<file path="src/rtl/game_control_fsm.sv">
// game_control_fsm: control unit of the memory game.
// Holds the game FSM, the ENTER-key synchroniser / falling-edge detector and the
// tick prescaler that paces the datapath time counter (E2).
// Optional feature macro: GAME_TIMEOUT_EN -- when defined, end_time in USER
// (without end_User) ends the game by timeout; when undefined end_time is ignored.
module game_control_fsm #(
    parameter int TICK_DIV = 50_000_000,
    parameter int ST_W     = 3
) (
    input  logic            CLOCK_50,
    input  logic            RESET,
    input  logic            KEY_ENTER,
    input  logic            end_FPGA,
    input  logic            end_User,
    input  logic            end_time,
    input  logic            win,
    input  logic            match,
    output logic            R1,
    output logic            R2,
    output logic            E1,
    output logic            E2,
    output logic            E3,
    output logic            E4,
    output logic            SEL,
    output logic [ST_W-1:0] state_o
);

    typedef enum logic [ST_W-1:0] {
        ST_INIT   = ST_W'(0),
        ST_SETUP  = ST_W'(1),
        ST_FPGA   = ST_W'(2),
        ST_USER   = ST_W'(3),
        ST_CHECK  = ST_W'(4),
        ST_NEXT   = ST_W'(5),
        ST_RESULT = ST_W'(6)
    } state_t;

    localparam int CNT_W = (TICK_DIV > 1) ? $clog2(TICK_DIV) : 1;
    localparam logic [CNT_W-1:0] TICK_LAST = CNT_W'(TICK_DIV - 1);

    state_t           state_reg;
    state_t           state_next;
    logic [CNT_W-1:0] tick_cnt_reg;
    logic [CNT_W-1:0] tick_cnt_next;
    logic             tick;

    // The key is active-low, so every flop of the chain resets to 1 (released).
    logic sync1_reg;
    logic sync2_reg;
    logic key_prev_reg;
    logic enter_p_reg;

`ifndef GAME_TIMEOUT_EN
    // end_time has no effect in this build; keep it visibly consumed.
    logic timeout_unused;
    assign timeout_unused = end_time;
`endif

    // ENTER: two-flop synchroniser, then a registered falling-edge pulse.
    always_ff @(posedge CLOCK_50 or posedge RESET) begin
        if (RESET) begin
            sync1_reg    <= 1'b1;
            sync2_reg    <= 1'b1;
            key_prev_reg <= 1'b1;
            enter_p_reg  <= 1'b0;
        end else begin
            sync1_reg    <= KEY_ENTER;
            sync2_reg    <= sync1_reg;
            key_prev_reg <= sync2_reg;
            enter_p_reg  <= key_prev_reg & ~sync2_reg;
        end
    end

    // Prescaler: counts only while the user is playing, held at zero otherwise.
    always_comb begin
        tick_cnt_next = '0;
        tick          = 1'b0;
        if (state_reg == ST_USER) begin
            if (tick_cnt_reg == TICK_LAST) begin
                tick          = 1'b1;
                tick_cnt_next = '0;
            end else begin
                tick_cnt_next = tick_cnt_reg + CNT_W'(1);
            end
        end
    end

    // Prescaler count register.
    always_ff @(posedge CLOCK_50 or posedge RESET) begin
        if (RESET) begin
            tick_cnt_reg <= '0;
        end else begin
            tick_cnt_reg <= tick_cnt_next;
        end
    end

    // FSM state register.
    always_ff @(posedge CLOCK_50 or posedge RESET) begin
        if (RESET) begin
            state_reg <= ST_INIT;
        end else begin
            state_reg <= state_next;
        end
    end

    // Next-state and Moore output decode; E2/E4 are qualified by tick/enter_p.
    always_comb begin
        state_next = state_reg;
        R1  = 1'b0;
        R2  = 1'b0;
        E1  = 1'b0;
        E2  = 1'b0;
        E3  = 1'b0;
        E4  = 1'b0;
        SEL = 1'b0;
        case (state_reg)
            ST_INIT: begin
                R1         = 1'b1;
                R2         = 1'b1;
                state_next = ST_SETUP;
            end
            ST_SETUP: begin
                E1 = 1'b1;
                if (enter_p_reg) begin
                    state_next = ST_FPGA;
                end
            end
            ST_FPGA: begin
                E3 = 1'b1;
                R2 = 1'b1;
                if (end_FPGA) begin
                    state_next = ST_USER;
                end
            end
            ST_USER: begin
                E2 = tick;
                E4 = enter_p_reg;
                // A completed entry takes priority over a simultaneous timeout.
                if (end_User) begin
                    state_next = ST_CHECK;
                end
`ifdef GAME_TIMEOUT_EN
                else if (end_time) begin
                    state_next = ST_RESULT;
                end
`endif
            end
            ST_CHECK: begin
                if (match && !win) begin
                    state_next = ST_NEXT;
                end else begin
                    state_next = ST_RESULT;
                end
            end
            ST_NEXT: begin
                R2         = 1'b1;
                state_next = ST_FPGA;
            end
            ST_RESULT: begin
                SEL = 1'b1;
                if (enter_p_reg) begin
                    state_next = ST_INIT;
                end
            end
            default: begin
                // Unused encodings recover through INIT.
                state_next = ST_INIT;
            end
        endcase
    end

    assign state_o = state_reg;

endmodule

</file>
<file path="config.mk">
export PLATFORM = ihp-sg13g2
export DESIGN_NAME = game_control_fsm
export DESIGN_NICKNAME = d
export VERILOG_FILES = /design/src/rtl/game_control_fsm.sv
export SDC_FILE = /design/constraint.sdc
export NUM_CORES = 1
export LEC_CHECK = 0
export ABC_AREA = 0
export ABC_CLOCK_PERIOD_IN_PS = 1200
export BUFFER_PORTS_ARGS = -buffer_cell sg13g2_buf_2
export CORE_MARGIN = 20
export CORE_UTILIZATION = 40
export DETAILED_ROUTE_END_ITERATION = 6
export PLACE_DENSITY = 0.57
export RECOVER_POWER = 100
export SLEW_MARGIN = 20
export SYNTH_ARGS = -nofsm -noshare
export SYNTH_HDL_FRONTEND = slang
export SYNTH_SLANG_ARGS = --single-unit
</file>
<file path="constraint.sdc">
create_clock -name CLOCK_50 -period 1.2 [get_ports CLOCK_50]
set_input_delay 0.24 -clock CLOCK_50 [delete_from_list [all_inputs] [get_ports CLOCK_50]]
set_output_delay 0.24 -clock CLOCK_50 [all_outputs]
set_load 0.05 [all_outputs]
</file>
## Word level (Yosys, flattened, before mapping)

Index checks and enable logic that the tools add are counted.

- Add/sub/neg operators: 1
- Equal/unequal tests: 11
- Muxes and demuxes: 16
- Bitwise operators: 2
- Reduce and logical (&&, ||, !) cells: 5

Operators by type and width:

| cell | count |
|---|---|
| two-way mux 26 bit | 2 |
| adder 26 x 1 -> 26 bit, second input constant | 1 |
| equality test 26 bit, second input constant | 1 |
| case mux 3 bit (7 select lines) | 1 |
| two-way mux 3 bit | 4 |
| equality test 3 bit, second input constant | 3 |
| two-way mux 1 bit | 8 |
| inequality test 2 bit, second input constant | 4 |
| equality test 3 x 2 -> 1 bit, second input constant | 2 |
| AND reduction 4 bit | 1 |
| equality test 3 x 1 -> 1 bit, second input constant | 1 |
| logical NOT 3 bit | 1 |
| OR reduction 3 bit | 1 |
| two-way mux 2 bit | 1 |
| AND 1 bit | 1 |
| logical AND 1 bit | 1 |
| logical NOT 1 bit | 1 |
| NOT 1 bit | 1 |

- Flip-flop bits (word level): 33
- Input port bits: 8
- Output and inout bits: 10

## Depth between registers and ports, before layout

- Depth in word-level cells: 4
- Depth in mapped cells: 7
- Mapped depth without buffers: 4

## Worst setup path before layout

Ideal clock, no wire load.

- Kind: register to output
- Start point: reg state_reg[1] (netlist: state_o[1])
- End point: out E3
- Data arrival time: 1107 ps
- Required time: 960 ps
- Setup slack: -147 ps
- Stages on the path, launching flop included: 4
- Buffers on the path: 1
- Cells stage by stage: dfrbpq_1 -> buf_1 -> inv_1 -> nor3_1

- Cells in the longest elaborated chain, start to end: 2

Ends and longest elaborated chain:

| item | RTL line | source |
|---|---|---|
| start: declaration | 41 | `state_t state_reg;` |
| start signal: assignment | 102 | `state_reg <= state_next;` |
| equality test 3 x 2 -> 1 bit | 116 | `case (state_reg)` |
| two-way mux 1 bit | 116 |  |
| end: declaration | 22 | `output logic E3,` |

Every way passes these cells.

## Worst setup path after layout

- Start point: reg tick_cnt_reg[15]
- End point: out E2

- Cells in the longest elaborated chain, start to end: 3

Ends and longest elaborated chain:

| item | RTL line | source |
|---|---|---|
| start: declaration | 43 | `logic [CNT_W-1:0] tick_cnt_reg;` |
| start signal: assignment | 93 | `tick_cnt_reg <= tick_cnt_next;` |
| equality test 26 bit | 79 | `if (tick_cnt_reg == TICK_LAST) begin` |
| two-way mux 1 bit | 79 |  |
| two-way mux 1 bit | 116 |  |
| end: declaration | 21 | `output logic E2,` |

Every way passes these cells.

==> metrics.md <==
| Metric | Value |
|---|---|
| Pin count of the biggest net entering global routing | `9` |
| I/O pins | `18` |
| Iteration-0 DRC count of the detailed router | `102` |
| Vias in the first global route | `1754` |
| Worst EP arrival | `1.12 ns` |
| Max Cap Viol | `0` |
| FF+latch count, synth | `33` |
| Worst Setup Path Type | `flop to output pin` |
| Post-Route Utilization | `52.8%` |
| Slew Viols, Final | `0` |
| Setup crit end kind | `output pin` |
| Antenna Diode Count | `0` |
| Most used DFF post-synth | `dfrbpq_1` |
| Fin. Hold Viols | `0` |
| Vias/cell | `6.18` |
| Initial antenna violation count | `0` |
| Post-synthesis net count | `202` |
| Area grow syn2layout | `26.0%` |
| Final setup vio count | `6` |
| CTS Buffer Depth | `2` |
| Synth unique cells | `31` |
| Max Clk Rate | `735 MHz` |
| Final WL | `6.75 mm` |
| P per Cell Area | `749 nW/um^2` |
| First-pass GRT wire length | `10.6 mm` |
| RSZ-0062 raised after global routing | `yes` |
| Setup WS pre-CTS | `-0.0175 ns` |
| Max reg flops | `26` |
| Antenna viol nets, final | `0` |
| Worst Slack Setup Final | `-0.161 ns` |
| Synthesized area | `3300 sq um` |
| # hold bufs at CTS | `0` |
| Clk pin slew, worst setup/hold paths | `0.04 ns` |
| Global route overflow | `0` |
| Worst path required time | `0.96 ns` |
| Yosys warning count | `1` |
| Final nets | `287` |
| CTS buffer count | `9` |
| Vias | `1755` |
| Max-fanout violation count | `0` |
| Fraction of layout cells with a size suffix above 1 | `17.6%` |
| Clock Latency Late Sink | `0.22 ns` |
| Lkg Pwr | `0.248 uW` |
| Final Cycle Share | `113%` |
| Clk sinks | `33` |
| Die area | `17100 sq um` |
| Well tap count | `0` |
| Drt drc | `0` |
| Class of the worst hold path | `input port to flop` |
| Post-Syn Instances | `194` |
| Clk_skew | `0.00427 ns` |
| Post-layout minimum cycle time | `1.36 ns` |
| Tot GR Track Use | `5.47%` |
| TritonCTS clock tree | `done` |
| Most common cell after layout, fill and taps aside | `buf_1` |
| Row cnt | `23` |
| Drt first pass iters | `4` |
| Htree depth | `3` |
| Worst-Margin Slew | `0.245 ns` |
| GPL Wtd Cong | `0.497` |
| Failing checks | `setup timing` |
| Die height | `131 um` |
| Die X | `131 um` |
| Peak VDD IR | `0.00616 V` |
| Routed length per placed instance | `23.8 um` |
| Status | `finished with violations` |
| Core Footprint | `7890 sq um` |
| Initial core utilization | `41.9%` |
| Post-DP HPWL | `5.09 mm` |
| Seq/Total Area, Yosys | `48.9%` |
| Largest fanout on the critical path | `2` |
| CP Launch Type | `flop` |
| Slew margin rel. | `90.2%` |
| Most frequent cells in the layout | `61 x buf_1, 27 x dfrbpq_1, 16 x inv_1` |
| IO Port Bufs | `16` |
| Clk root buf | `buf_4` |
| Final hold slack | `0.121 ns` |
| Avg Inst Size Synth | `17.0 sq um` |
-- synthesized netlist by cell type (all sizes together) (4+ instances only) --
master / n / share of area [%]
a21oi: 5 / 1.4
nand3b: 4 / 1.5
nand2: 12 / 2.6
and4: 6 / 2.6
xnor2: 8 / 3.5
nand4: 11 / 3.6
inv: 9 / 1.5
nor4: 4 / 2.0
a221oi: 8 / 3.5
xor2: 5 / 2.2
nand3: 12 / 3.3
buf: 9 / 2.6
and3: 6 / 2.3
or3: 5 / 1.9
and2: 9 / 2.5
dfrbpq: 33 / 49
o21ai: 13 / 3.6
nor3: 7 / 2.4
nor2: 14 / 3.2
-- final timing paths --
check	slack, ns	cells after the start	to	startpoint
setup / recovery	-0.16	5	E2	tick_cnt_reg[15]$_DFF_PP0_
hold / removal	0.12	2	sync1_reg$_DFF_PP1_	KEY_ENTER
setup reg to reg	-0.03	6	tick_cnt_reg[15]$_DFF_PP0_	tick_cnt_reg[0]$_DFF_PP0_
hold reg to reg	0.20	0	sync2_reg$_DFF_PP1_	sync1_reg$_DFF_PP1_
max in group asynchronous	0.52	3	tick_cnt_reg[22]$_DFF_PP0_	RESET
min in group asynchronous	0.36	2	tick_cnt_reg[7]$_DFF_PP0_	RESET
-- cells by family (layout without fill, tap and decap cells) --
family | after synthesis | count (layout) | synth area share (%)
DFF | 33 | 33 | 48.9
and+or+nand+nor | 99 | 99 | 30.8
xor gates and xnor gates | 13 | 13 | 5.71
AOI/OAI and AO/OA | 30 | 30 | 9.94
buffers and inverters | 18 | 108 | 4.12
muxes | 1 | 1 | 0.549
-- per-layer routing --
metal / wire length, um / vias to the layer above / part of all wire, % / global-route usage (%)
Metal4: 157 / 0 / 2.3 / 0
Metal5: 0 / - / 0 / 0
Metal1: - / 913 / - / -
Metal3: 2810 / 31 / 42 / 7.94
Metal2: 3780 / 811 / 56 / 14.8
-- power by group --
group	total [uW]	internal, uW	switching [uW]
sequential	1650	1600	45.9
combinational	901	304	596
clock	567	292	275
-- final cells by class --
cell class	count	area (sq um)
clock buffer	9	131
clock inverter	7	38.1
fill	469	3720
inverter	9	49.0
multi-input combinational	143	1590
sequential	33	1630
timing repair buffer	83	728
-- timing repair --
item | CTS | global route
pin swaps | 10 | 19
endpoints found under the setup margin | 2 | 18
setup buffers | 2 | 12
cloned | 0 | 0
gates resized for setup | 8 | 21
-- critical path, cell delays in order, from the launching register on --
cell and delay, ns:
dfrbpq_1 0.19, and2_1 0.11, nand4_1 0.19, nor4_2 0.17, and2_2 0.16, buf_8 0.09
-- per-stage QoR --
step | area [sq um] | total power (uW) | std cells | setup TNS (ns)
global route | 4160 | 3260 | 284 | -1.05
finish | 4160 | 3120 | 284 | -0.203
CTS | 4000 | 3100 | 272 | -0.194
floorplan | 3320 | 2270 | 194 | 0
global placement | 3790 | 2490 | 254 | 0
detailed placement | 3790 | 2520 | 254 | -0.0175
No activity file was read; power rests on OpenSTA's default activity.
